File: config.mk
export PLATFORM = ihp-sg13g2
export DESIGN_NAME = v810_bus_ctrl
export DESIGN_NICKNAME = d
export VERILOG_FILES = /design/src/rtl/v810_pkg.sv /design/src/rtl/v810_bus_region_cfg.sv /design/src/rtl/v810_bus_ctrl.sv
export SDC_FILE = /design/constraint.sdc
export NUM_CORES = 1
export LEC_CHECK = 0
export ABC_AREA = 1
export BUFFER_PORTS_ARGS = -buffer_cell sg13g2_buf_2
export CORE_UTILIZATION = 40
export DETAILED_ROUTE_END_ITERATION = 6
export PLACE_DENSITY = 0.67
export SKIP_CTS_REPAIR_TIMING = 1
export SYNTH_ARGS = -nofsm -noshare
export SYNTH_HDL_FRONTEND = slang
export SYNTH_SLANG_ARGS = --single-unit
File: constraint.sdc
create_clock -name CLK -period 1.2 [get_ports CLK]
set_input_delay 0 -clock CLK [delete_from_list [all_inputs] [get_ports CLK]]
set_output_delay 0 -clock CLK [all_outputs]
set_load 0.05 [all_outputs]
File: src/rtl/v810_pkg.sv
// Shared types and constants for the V810 external-bus cycle controller.
package v810_pkg;

  localparam int unsigned NUM_BUS_REGIONS = 8;

  // Bit order matches CFG_D: [5] ext_en, [4] bus16, [3:0] wait states.
  typedef struct packed {
    logic       ext_en;
    logic       bus16;
    logic [3:0] waits;
  } bus_region_cfg_t;

  localparam bus_region_cfg_t BUS_CFG_RST = '{ext_en: 1'b0, bus16: 1'b0, waits: 4'd3};

  typedef enum logic [0:0] {
    StIdle,
    StData
  } bctl_st_t;

  function automatic logic [NUM_BUS_REGIONS-1:0] region_onehot(input logic [2:0] region);
    logic [NUM_BUS_REGIONS-1:0] oh;
    oh = '0;
    oh[region] = 1'b1;
    return oh;
  endfunction

endpackage

File: src/rtl/v810_bus_region_cfg.sv
// Per-region bus timing configuration: one write port, one combinational read port.
module v810_bus_region_cfg
  import v810_pkg::*;
(
  input  logic            CLK,
  input  logic            RES,
  input  logic            CE,
  input  logic            wr_i,
  input  logic [2:0]      wsel_i,
  input  bus_region_cfg_t wdata_i,
  input  logic [2:0]      rsel_i,
  output bus_region_cfg_t rdata_o
);

  bus_region_cfg_t cfg_q [NUM_BUS_REGIONS];

  always_ff @(posedge CLK) begin
    if (CE) begin
      if (RES) begin
        for (int i = 0; i < NUM_BUS_REGIONS; i++) begin
          cfg_q[i] <= BUS_CFG_RST;
        end
      end else if (wr_i) begin
        cfg_q[wsel_i] <= wdata_i;
      end
    end
  end

  assign rdata_o = cfg_q[rsel_i];

endmodule

File: src/rtl/v810_bus_ctrl.sv
// V810 external-bus cycle controller: region decode, wait states, dynamic sizing and
// device-ready handling with a timeout backstop.
module v810_bus_ctrl
  import v810_pkg::*;
#(
  parameter int unsigned TIMEOUT_CYCLES = 255,
  parameter int unsigned REGION_MSB     = 26
) (
  input  logic        CLK,
  input  logic        RES,
  input  logic        CE,
  input  logic [31:0] A,
  input  logic        BCYSTn,
  input  logic        DAn,
  input  logic        MRQn,
  input  logic        RW,
  output logic        READYn,
  output logic        SZRQn,
  input  logic [7:0]  DEV_RDYn,
  output logic [7:0]  CS,
  output logic        CS_RD,
  output logic        CS_WR,
  input  logic        CFG_WR,
  input  logic [2:0]  CFG_SEL,
  input  logic [5:0]  CFG_D,
  output logic        TIMEOUT
);

  localparam int unsigned TcntW = (TIMEOUT_CYCLES < 1) ? 1 : $clog2(TIMEOUT_CYCLES + 1);
  localparam logic [TcntW-1:0] TcntMax = TcntW'(TIMEOUT_CYCLES);

  bctl_st_t        st_q, st_d;
  logic [2:0]      region_q, region_d;
  bus_region_cfg_t snap_q, snap_d;
  logic            mem_q, mem_d;
  logic [3:0]      wcnt_q, wcnt_d;
  logic [TcntW-1:0] tcnt_q, tcnt_d;

  logic [2:0]      a_region;
  bus_region_cfg_t a_cfg;
  logic            t1, in_data, dphase, rdy, tout_hit, done;
  logic            unused_a;

  assign a_region = A[REGION_MSB -: 3];
  assign unused_a = ^A;

  v810_bus_region_cfg u_cfg (
    .CLK     (CLK),
    .RES     (RES),
    .CE      (CE),
    .wr_i    (CFG_WR),
    .wsel_i  (CFG_SEL),
    .wdata_i (bus_region_cfg_t'(CFG_D)),
    .rsel_i  (a_region),
    .rdata_o (a_cfg)
  );

  // A start strobe always wins over a concurrent data strobe.
  assign t1       = ~BCYSTn;
  assign in_data  = (st_q == StData);
  assign dphase   = in_data & ~DAn & ~t1;
  assign rdy      = (wcnt_q == 4'd0) & (~snap_q.ext_en | ~DEV_RDYn[region_q]);
  assign tout_hit = (tcnt_q == TcntMax);
  assign done     = dphase & (rdy | tout_hit);

  always_ff @(posedge CLK) begin
    if (CE) begin
      if (RES) begin
        st_q     <= StIdle;
        region_q <= 3'd0;
        snap_q   <= BUS_CFG_RST;
        mem_q    <= 1'b0;
        wcnt_q   <= 4'd0;
        tcnt_q   <= '0;
      end else begin
        st_q     <= st_d;
        region_q <= region_d;
        snap_q   <= snap_d;
        mem_q    <= mem_d;
        wcnt_q   <= wcnt_d;
        tcnt_q   <= tcnt_d;
      end
    end
  end

  always_comb begin
    st_d     = st_q;
    region_d = region_q;
    snap_d   = snap_q;
    mem_d    = mem_q;
    wcnt_d   = wcnt_q;
    tcnt_d   = tcnt_q;
    if (t1) begin
      // Snapshot taken here, so a same-cycle config write only affects later cycles.
      st_d     = StData;
      region_d = a_region;
      snap_d   = a_cfg;
      mem_d    = ~MRQn;
      wcnt_d   = a_cfg.waits;
      tcnt_d   = '0;
    end else if (in_data && !DAn) begin
      if (rdy || tout_hit) begin
        st_d = StIdle;
      end else begin
        wcnt_d = (wcnt_q == 4'd0) ? 4'd0 : wcnt_q - 4'd1;
        tcnt_d = tcnt_q + TcntW'(1);
      end
    end
  end

  always_comb begin
    READYn  = ~done;
    TIMEOUT = dphase & tout_hit & ~rdy;

    SZRQn = 1'b1;
    if (t1) begin
      SZRQn = ~a_cfg.bus16;
    end else if (in_data) begin
      SZRQn = ~snap_q.bus16;
    end

    CS = '0;
    if (t1) begin
      if (!MRQn) begin
        CS = region_onehot(a_region);
      end
    end else if (in_data && mem_q) begin
      CS = region_onehot(region_q);
    end
    CS_RD = (|CS) & RW;
    CS_WR = (|CS) & ~RW;
  end

endmodule

==> impl_results.md, run 1 <==
- Status: finished, violations left
- Failing checks: fanout limit, setup timing
- Setup slack at placement: -0.01741 ns
- Hpwl dp: 10130 um
- Die Span Y: between 150 and 200 um
- Max-fanout violation count: 1
- Period minus WS final: ~1.3 ns
- DRC: 0
- Slew HR: 0.8635
- Max cap viols: 0
- Filler Cells Inserted: roughly 930
- CTS tree: done
- First drt pass iteration count: 4
- Fin. max-slew vios: 0
- Clock transition at the registers of the reported paths: approximately 0.03 ns
- Largest net degree at the start of global routing: 17
- # port buffers: 40
- Root Buffer: buf_4
- Yosys cell types: 24
- F_max: ~0.76 GHz
- Final hold violations: 0
- Kind of critical path: register to output pin
- Share of cells above drive strength 1: 0.1990
- Syn avg cell area: 14.45 sq um
- Vias in the first global route: 3348
- Unrepaired setup endpoints after global routing: yes
- ANT nets after route: 0
- Area of placed instances: 0.007481 sq mm
- Starting density of the core: 0.4065
- Die width: 161.5 um
- Sink Count: 67
- Die area: 0.02608 sq mm
- Global-route wire length before repair: 20830 um
- Critical path launch point type: register
- GR Util All Layers: 0.06997
- Post-route cell area: 0.008328 sq mm
- Rows: 33
- Ports: 70
- Ys Warns: 1
- CP required: 1.20 ns
- Total Wirelength: 13230 um
- Final setup margin: -0.1203 ns
- Worst-margin pin slew: between 0.3 and 0.4 ns
- Worst hold path type: input pin to register
- CTS Buf Count: 17
- FF+latch count, synth: 67
- Crit-path max FO: 6
- Initial DRC Count: 200
- CTS max path bufs: 2
- Initial antenna violation count: 0
- N_diodes: 0
- Crit end category: output pin
- Final setup violation count: 16
- RD Place Congestion: about 0.47
- Register area share after synthesis: 0.5129
- Vias per inst: 5.393
- Final nets: about 670
- Synthesized area: 0.006401 sq mm
- Final Skew: approximately 0.011 ns
- Skew-Pair Late Insertion Delay: about 0.34 ns
- Routed vias: 3360
- TAP cells: 0
- Pwr/cell area: 643.2 mW/mm^2
- Grt ovf: 0
- Area Overhead vs Synth: 30.10%
- Routed len/inst: 21.24 um
- H-tree depth: 4
- CP arrival: between 1 and 1.5 ns
- Core area: between 0.015 and 0.02 sq mm
- Peak supply drop: 12.11 mV
- Post-Syn Instances: 443
- Tcrit/Tclk final: 1.100
- Pleak: a little over 500 nW
==> report_power, final <==
group / internal [W] / switching (W)
clock network: 0.00104 / 0.000667
registers: 0.00307 / 0.0000468
logic: 0.000211 / 0.000321
total: 0.00432 / 0.00103
==> registers in the layout (all words and copies together) (netlist names) <==
register / cells
tcnt_q: 8
snap_q: 2
region_q: 3
mem_q: 1
u_cfg.cfg_q: 48
in_data: 1
wcnt_q: 4
==> per-layer routing <==
| metal | vias up | track usage | wire, um |
|---|---|---|---|
| Metal3 | 76 | 0.1096 | 5702 |
| Metal1 | 1800 | - | - |
| Metal5 | - | 0 | 0 |
| Metal4 | 0 | 0.002258 | 495 |
| Metal2 | 1484 | 0.1758 | 7036 |
==> final timing paths <==
| check | startpoint | endpoint | slack, ns | cells past startpoint |
|---|---|---|---|---|
| min reg2reg | u_cfg.cfg_q[5][0] | u_cfg.cfg_q[5][0] | 0.29 | 2 |
| max | region_q[1] | CS_WR | -0.12 | 8 |
| min | CE | region_q[2] | 0.01 | 5 |
| max reg2reg | region_q[2] | tcnt_q[5] | -0.06 | 13 |
==> final cells by class <==
| cell class | instances | area, sq um | area share |
|---|---|---|---|
| tie cells | 67 | 486.3 | 0.05839 |
| inverters | 69 | 386.5 | 0.04641 |
| clock inverters | 13 | 70.76 | 0.008497 |
| multi-input cells | 299 | 2720 | 0.3266 |
| flip-flops and latches | 67 | 3293 | 0.3954 |
| clock buffers | 17 | 391.9 | 0.04706 |
| repair buffers | 91 | 979.8 | 0.1176 |
==> per-stage QoR <==
| stage | setup TNS, ns | instances | power [W] | utilization | hold WS [ns] |
|---|---|---|---|---|---|
| 6_report | -1.009 | 623 | 0.005356 | 0.5289 | 0.01438 |
| 5_1_grt | -2.956 | 623 | 0.005565 | 0.5289 | 0.003015 |
| 4_1_cts | -1.628 | 606 | 0.005313 | 0.5044 | -0.1934 |
| 3_5_place_dp | -0.1249 | 576 | 0.003598 | 0.4751 | 0.1620 |
| 3_3_place_gp | 0 | 576 | 0.003589 | 0.4751 | 0.1582 |
| 2_1_floorplan | 0 | 509 | 0.003431 | - | 0.08146 |
==> kinds of logic (layout without fill, tap and decap cells) <==
kind of cell / after synthesis / count (layout) / synth area share
buffers and inverters: 76 / 190 / 0.07116
other: 1 / 67 / 0.001134
flip-flops: 67 / 67 / 0.5129
AND/OR/NAND/NOR: 204 / 204 / 0.2685
AO/OA/AOI/OAI: 93 / 93 / 0.1418
XOR/XNOR: 2 / 2 / 0.004536
==> synthesized netlist by cell type <==
cell type / n / area, sq um
a21oi_1: 13 / 117.9
a22oi_1: 36 / 390.5
and3_1: 1 / 12.70
buf_1: 4 / 29.03
buf_2: 1 / 9.072
buf_4: 1 / 14.52
buf_8: 1 / 23.59
dfrbpq_1: 67 / 3282
inv_1: 67 / 364.7
inv_2: 2 / 14.52
nand2_1: 81 / 587.9
nand2_2: 26 / 283.0
nand2b_1: 3 / 27.22
nand3_1: 36 / 326.6
nand4_1: 4 / 43.55
nor2_1: 32 / 232.2
nor2_2: 2 / 21.77
nor2b_1: 6 / 54.43
nor2b_2: 3 / 38.10
nor3_1: 10 / 90.72
o21ai_1: 44 / 399.2
tiehi: 1 / 7.258
xnor2_1: 1 / 14.52
xor2_1: 1 / 14.52
==> worst max-delay path, stage by stage, from the launching register on <==
cell      delay, ns
dfrbpq_2       0.21
inv_2          0.05
nor2_2         0.04
buf_1          0.08
a22oi_1        0.14
nand4_1        0.18
nor2_1         0.12
nor2_1         0.05
buf_4          0.11
==> placed cells by master, fill, tap and decap left out <==
master / instances
inv_1: 76
nand2_1: 72
tiehi: 67
dfrbpq_1: 61
o21ai_1: 44
a22oi_1: 36
nand3_1: 36
nand2_2: 35
buf_2: 35
buf_1: 35
nor2_1: 30
buf_8: 26
a21oi_1: 12
nor3_1: 8
dlygate4sd3_1: 7
inv_2: 6
dfrbpq_2: 6
nor2b_1: 5
buf_4: 5
nor2_2: 4
nor2b_2: 4
nand4_1: 4
nand2b_1: 3
nor3_2: 2
a21oi_2: 1
and3_1: 1
xnor2_1: 1
xor2_1: 1
(Power assumes the default switching activity.)
==> run 2, diff against run 1 <==
BUFFER_PORTS_ARGS = default   (was -buffer_cell sg13g2_buf_2)
DONT_BUFFER_PORTS = 1   (was default)
PLACE_DENSITY = 0.61   (was 0.67)
==> run 2 against run 1 <==
  * The run still ends with fanout limit, setup timing unresolved
  * Combinational power decreased by 7.3%
  * Critical path depth increased by 1
  * Critical path type unchanged
  * Global-route usage increased by 0.076 points
  * Utilization decreased by 1.2 points
  * Largest power group unchanged
  * Largest cell class unchanged
  * Register-to-register slack improved by 0.04 ns
  * First-iteration DRC count decreased by 17%
  * Clock skew decreased by 0.0082 ns
  * Cell area decreased by 2.3%
  * Critical endpoint is now TIMEOUT
  * Sequential share of layout area increased by 0.92 points
==> impl_results.md, run 2 (synthesized netlist as in run 1, its figures left out) <==
- Status: finished, violations left
- Failing checks: fanout limit, setup timing
- First drt pass iteration count: 4 (unchanged)
- N_diodes: 0 (unchanged)
- Max cap viols: 0 (unchanged)
- Worst-margin pin slew: 0.4243 ns (+0.08211 ns)
- Clock transition at the registers of the reported paths: 0.03 ns (about the same)
- Crit-path max FO: 3 (-3)
- # port buffers: 0 (-100%)
- CTS max path bufs: 2 (unchanged)
- Rows: 33 (unchanged)
- Initial DRC Count: 166 (-17%)
- Metal2 WL: 7169 um (+1.9%)
- Final setup margin: -0.06166 ns (+0.05865 ns)
- Share of cells above drive strength 1: 0.1369 (-0.06214)
- DRC: 0 (unchanged)
- Tcrit/Tclk final: 1.051 (-0.04888)
- Die Span Y: 161.5 um (unchanged)
- Root Buffer: buf_4
- Pwr/cell area: 655.5 mW/mm^2 (+1.9%)
- Most frequent cells in the layout: nand2_1, inv_1, tiehi, dfrbpq_1, o21ai_1
- Slew HR: 0.8308 (-0.03275)
- Fin. max-slew vios: 0 (unchanged)
- TAP cells: 0 (unchanged)
- GR Util All Layers: 0.07073 (+0.0007585)
- Final Skew: 0.002791 ns (-0.008193 ns)
- Hpwl dp: 10220 um (+0.94%)
- Ports: 70 (unchanged)
- Register bank with the most flops: u_cfg.cfg_q
- Kind of critical path: register to output pin
- Setup slack at placement: -0.03113 ns (-0.01372 ns)
- CP required: 1.20 ns (about the same)
- Metal3 WL post-DR: 6293 um (+10%)
- Largest registers: u_cfg.cfg_q (48), tcnt_q (8), wcnt_q (4)
- Global-route wire length before repair: 20760 um (-0.31%)
- Delay of the slowest critical-path stage: 0.22 ns (about the same)
- Starting density of the core: 0.4065 (unchanged)
- Grt ovf: 0 (unchanged)
- Filler Cells Inserted: 926 (-0.54%)
- Final setup violation count: 16 (unchanged)
- Vias per inst: 5.521 (+2.4%)
- Routed vias: 3307 (-1.6%)
- CTS tree: done
- Final hold slack: 0.007622 ns (-0.006762 ns)
- Worst hold path type: input pin to register
- Post-route core utilization: 0.5165 (-0.01233)
- Core area: 0.01575 sq mm (unchanged)
- Largest register FFs: 48 (unchanged)
- Crit path top cell by count: nand2_2
- Routed len/inst: 23.15 um (+9.0%)
- Total Wirelength: 13870 um (+4.8%)
- Die width: 161.5 um (unchanged)
- Final hold violations: 0 (unchanged)
- Die area: 0.02608 sq mm (unchanged)
- DR WL Metal4: 404 um (-18%)
- ANT nets after route: 0 (unchanged)
- Crit path cell chain: nand2_2 -> nor2b_2 -> nand2_2 -> nor2b_2 -> nand2_2 -> nor2b_2 -> nand2_2 -> inv_1 -> and3_2
- Skew-Pair Late Insertion Delay: 0.33 ns (about the same)
- Final nets: 645 (-3.6%)
- Largest net degree at the start of global routing: 17 (unchanged)
- CP arrival: 1.26 ns (-0.06 ns)
- Peak supply drop: 11.57 mV (-4.4%)
- Unrepaired setup endpoints after global routing: yes
- F_max: 0.7926 GHz (+4.6%)
- Crit end category: output pin
- RD Place Congestion: 0.4656 (-0.53%)
- Design Power: 0.005332 W (-0.45%)
- Sink Count: 67 (unchanged)
- Critical path launch point type: register
- Max-fanout violation count: 1 (unchanged)
- Vias in the first global route: 3258 (-2.7%)
- Period minus WS final: 1.262 ns (-0.05865 ns)
- Uppermost routed layer: Metal4
- H-tree depth: 4 (unchanged)
- Slowest stage cell, crit path: and3_2
- Area Overhead vs Synth: 27.07%
- Commonest non-fill, non-tap cell in the layout: nand2_1
- Pleak: 516.2 nW (+2.4%)
- CTS Buf Count: 17 (unchanged)
- Initial antenna violation count: 0 (unchanged)
-- run 2: changes by cell type in the layout (fill, tap and decap cells not counted), moves of 4 or more --
| cell | change |
|---|---|
| buf_8 | -5 |
| inv_4 | +5 |
| nand2_1 | +7 |
| buf_1 | -4 |
| buf_2 | -28 |
| dlygate4sd3_1 | +16 |
| nand2_2 | -7 |
-- run 2: layer usage --
metal | global-route usage | up-vias
Metal2 | 0.1702 | 1492
Metal5 | 0 | -
Metal1 | - | 1749
Metal4 | 0.0005210 | 0
Metal3 | 0.1179 | 66
-- run 2: area by class of cell --
class,instances,area (sq um),share of cell area
sequential,67,3291,0.4046
multi-input combinational,299,2689,0.3306
inverter,69,408.2,0.05019
timing repair buffer,67,796.5,0.09793
tie,67,486.3,0.05978
clock buffer,17,391.9,0.04818
clock inverter,13,70.76,0.008700
-- run 2: worst max-delay path: cells and delay by family (launching register included) --
| family | cells | cell delay (ns) |
|---|---|---|
| buf+inv | 1 | 0.05 |
| flops | 1 | 0.20 |
| simple gates | 8 | 0.68 |
-- run 2: final timing paths --
check	end	from	slack, ns	cells past startpoint
setup / recovery	TIMEOUT	tcnt_q[1]	-0.06	9
setup reg to reg	wcnt_q[2]	region_q[1]	-0.02	12
hold reg to reg	u_cfg.cfg_q[7][1]	u_cfg.cfg_q[7][1]	0.29	2
hold / removal	u_cfg.cfg_q[2][1]	CFG_SEL[1]	0.008	4
-- run 2: power breakdown --
group	internal [W]	switching (W)
Clock	0.00104	0.000683
Sequential	0.00307	0.0000470
Combinational	0.000191	0.000302
Total	0.00430	0.00103
-- run 2: stage by stage --
step,area [sq um],TNS (ns),std cells
2_1_floorplan,6880,0,509
6_report,8134,-0.3432,599
4_1_cts,7570,-2.051,568
5_1_grt,8134,-2.176,599
3_3_place_gp,7107,-0.2658,538
3_5_place_dp,7107,-0.2756,538
==> run 3, diff against run 2 <==
PLACE_DENSITY = 0.59   (was 0.61)
SYNTH_HIERARCHICAL = 1   (was default)
clock period = 1.5 ns   (was 1.2 ns; I/O delays follow)
==> run 3 against run 2 <==
  * The run ends with hold timing, fanout limit unresolved
  * Clock skew increased by 0.0096 ns
  * Hold slack worse by 0.015 ns
  * Cell count up 15%
  * Combinational power decreased by 20%
  * Utilization decreased by 3.1 points
  * First-iteration DRC count grew 19%
  * Non-clock buffer count is 10 lower
  * Die area rose by 13%
  * Critical path depth down 1
  * Critical endpoint is now u_cfg/cfg_q[2][1]
  * Largest power group unchanged
==> impl_results.md, run 3 <==
- Mux cell area share after synthesis: 0 (unchanged)
- Area contributors post-synth: dfrbpq_1, nand2_1, nand3_1
- Root Buffer: buf_4
- CP arrival: 1.67 ns (+0.41 ns)
- Share of cells above drive strength 1: 0.07703 (-0.05986)
- Worst hold path type: input pin to register
- Pwr/cell area: 496.7 mW/mm^2 (-24%)
- Failing checks: hold timing, fanout limit
- Xor/xnor cell area share of the yosys netlist: 0.001935 (-0.002601)
- Fin. max-slew vios: 0 (unchanged)
- Area leader, netlist: dfrbpq_1
- CP required: 1.73 ns (+0.53 ns)
- Skew-Pair Late Insertion Delay: 0.35 ns (+0.02 ns)
- Clock transition at the registers of the reported paths: 0.03 ns (about the same)
- Uppermost routed layer: Metal4
- Synthesized area: 0.007503 sq mm (+17%)
- Hold depth: 6 (+2)
- Most used flip-flop cell after synthesis: dfrbpq_1
- Largest registers: u_cfg/cfg_q (48), tcnt_q (8), wcnt_q (4)
- Die width: 172.0 um (+6.5%)
- Pleak: 607.9 nW (+18%)
- Worst hold path startpoint: A[24]
- Critical path launch point type: input pin
- Unrepaired setup endpoints after global routing: no
- Reg2Reg Depth: 12 (unchanged)
- Post-synth top area share: 0.4375 (-0.07537)
- Tcrit/Tclk final: 0.9602
- Post-route core utilization: 0.4853 (-0.03122)
- Compound-Gate Fraction of Synth Area: 0.03312 (-0.1087)
- ANT nets after route: 0 (unchanged)
- Filler Cells Inserted: 1145 (+24%)
- Max cap viols: 0 (unchanged)
- Largest family of logic cells by synthesized area: simple AND/OR/NAND/NOR gates
- Final hold violations: 2 (+2)
- Largest register FFs: 48 (unchanged)
- Final Skew: 0.01240 ns (+0.009606 ns)
- Final setup violation count: 0 (-16)
- Global-route wire length before repair: 22850 um (+10%)
- Register area: 0.003282 sq mm (-0.28%)
- TAP cells: 0 (unchanged)
- CTS Buf Count: 17 (unchanged)
- Total Wirelength: 14660 um (+5.7%)
- Hpwl dp: 10470 um (+2.4%)
- Register area share after synthesis: 0.4375 (-0.07537)
- Die Span Y: 172.0 um (+6.5%)
- Die area: 0.02957 sq mm (+13%)
- Routed vias: 3751 (+13%)
- Peak supply drop: 9.461 mV (-18%)
- H-tree depth: 4 (unchanged)
- Yosys cell types: 26 (+8.3%)
- Register bank with the most flops: u_cfg/cfg_q
- Post-route cell area: 0.008753 sq mm (+7.6%)
- Initial antenna violation count: 0 (unchanged)
- Vias per inst: 5.452 (-1.2%)
- First drt pass iteration count: 5 (+1)
- Vias in the first global route: 3803 (+17%)
- Core area: 0.01804 sq mm (+15%)
- Worst-margin pin slew: 0.4620 ns (+0.03770 ns)
- Most frequent cell after synthesis: nand2_1
- Rows: 35 (+6.1%)
- N_diodes: 0 (unchanged)
- Final nets: 734 (+14%)
- Reg2Reg Setup Slack: 0.16 ns (+0.18 ns)
- Starting density of the core: 0.4160 (+0.009498)
- FF+latch count, synth: 67 (unchanged)
- Post-Syn Instances: 562 (+27%)
- Status: finished, violations left
- Max-fanout violation count: 1 (unchanged)
- Kind of critical path: input pin to register
- Area of placed instances: 0.007923 sq mm (+11%)
- Period minus WS final: 1.440 ns
- CTS tree: done
- GR Util All Layers: 0.06831 (-0.002417)
- Ports: 70 (unchanged)
- Multi-input gate area: 0.003656 sq mm (+36%)
- Syn avg cell area: 13.35 sq um (-7.6%)
- RD Place Congestion: 0.4436 (-4.7%)
- Ys Warns: 4 (+3)
- Metal2 WL: 7651 um (+6.7%)
- Commonest non-fill, non-tap cell in the layout: nand2_1
- Synth top cells by count: nand2_1, nand3_1, dfrbpq_1, nand2b_1, nor2_1
- Sink Count: 67 (unchanged)
- Final hold slack: -0.007316 ns (-0.01494 ns)
- Simple-Gate Fraction of Synth Area: 0.4518 (+0.1833)
- Largest net degree at the start of global routing: 43 (+26)
- F_max: 0.6943 GHz
- Area Overhead vs Synth: 16.66%
- DRC: 0 (unchanged)
- Grt ovf: 0 (unchanged)
- DR WL Metal4: 242 um (-40%)
- # port buffers: 0 (unchanged)
- Endpoint, Worst Hold: snap_q[4]
- RR Endpoint: tcnt_q[1]
- Initial DRC Count: 197 (+19%)
- Crit end category: register
- Crit-path max FO: 8 (+5)
- CTS max path bufs: 2 (unchanged)
- Crit Reg-Reg Startpoint: tcnt_q[0]
- Metal3 WL post-DR: 6771 um (+7.6%)
- Most frequent cells in the layout: nand2_1, nand3_1, dfrbpq_1, tiehi, inv_1
- Slew HR: 0.8157 (-0.01504)
- Routed len/inst: 21.31 um (-7.9%)
- Post-route setup TNS: 0 ns (+0.3432 ns)
==> run 3: critical path, cell delays in order <==
cell           delay (ns)
dlygate4sd3_1        0.36
nand2_2              0.07
dlygate4sd3_1        0.42
nor3_2               0.21
nand3_1              0.12
dlygate4sd3_1        0.41
nand2_1              0.04
nand2_1              0.05
==> run 3: final cells by class <==
type / instances / area share
clock inverters: 13 / 0.008085
flip-flops and latches: 67 / 0.3750
inverters: 37 / 0.02799
repair buffers: 57 / 0.07090
clock buffers: 17 / 0.04478
multi-input cells: 430 / 0.4177
tie cells: 67 / 0.05556
==> run 3: power breakdown <==
| part | switching (W) | internal [W] | total [W] |
|---|---|---|---|
| registers | 0.0000457 | 0.00254 | 0.00258 |
| clock network | 0.000541 | 0.000831 | 0.00137 |
| logic | 0.000234 | 0.000160 | 0.000394 |
| total | 0.000820 | 0.00353 | 0.00435 |
==> run 3: metal layers <==
layer / vias up / global-route usage
Metal1: 2037 / -
Metal2: 1650 / 0.1709
Metal5: - / 0
Metal3: 64 / 0.1087
Metal4: 0 / 0
==> run 3: cell families (layout without fill, tap and decap cells) <==
logic type | Yosys count | in the layout
AO/OA/AOI/OAI | 26 | 26
AND/OR/NAND/NOR | 403 | 403
buffers and inverters | 63 | 124
other | 2 | 67
XOR/XNOR | 1 | 1
flip-flops | 67 | 67
==> run 3: how the worst max path moves through the flow <==
stage                        endpoint  startpoint  slack (ns)  depth (start not counted)
floorplan                   tcnt_q[2]   tcnt_q[0]        0.41                         11
global placement            tcnt_q[1]   tcnt_q[0]        0.12                         12
detailed placement          tcnt_q[1]   tcnt_q[0]        0.06                         12
CTS                         tcnt_q[1]   tcnt_q[0]        0.05                         12
global route                  TIMEOUT   tcnt_q[0]       0.009                          9
finish              u_cfg/cfg_q[2][1]      CFG_WR        0.06                          8
==> run 3: per-stage QoR <==
stage               std cells  hold slack [ns]  setup slack [ns]  power, W
floorplan                 627          0.08146            0.4055  0.002886
global placement          636          0.09152            0.1205  0.002937
detailed placement        636          0.08962           0.05979  0.002947
CTS                       666          -0.2669           0.04622  0.004323
global route              688          0.01057          0.008911  0.004525
finish                    688        -0.007316           0.05969  0.004348
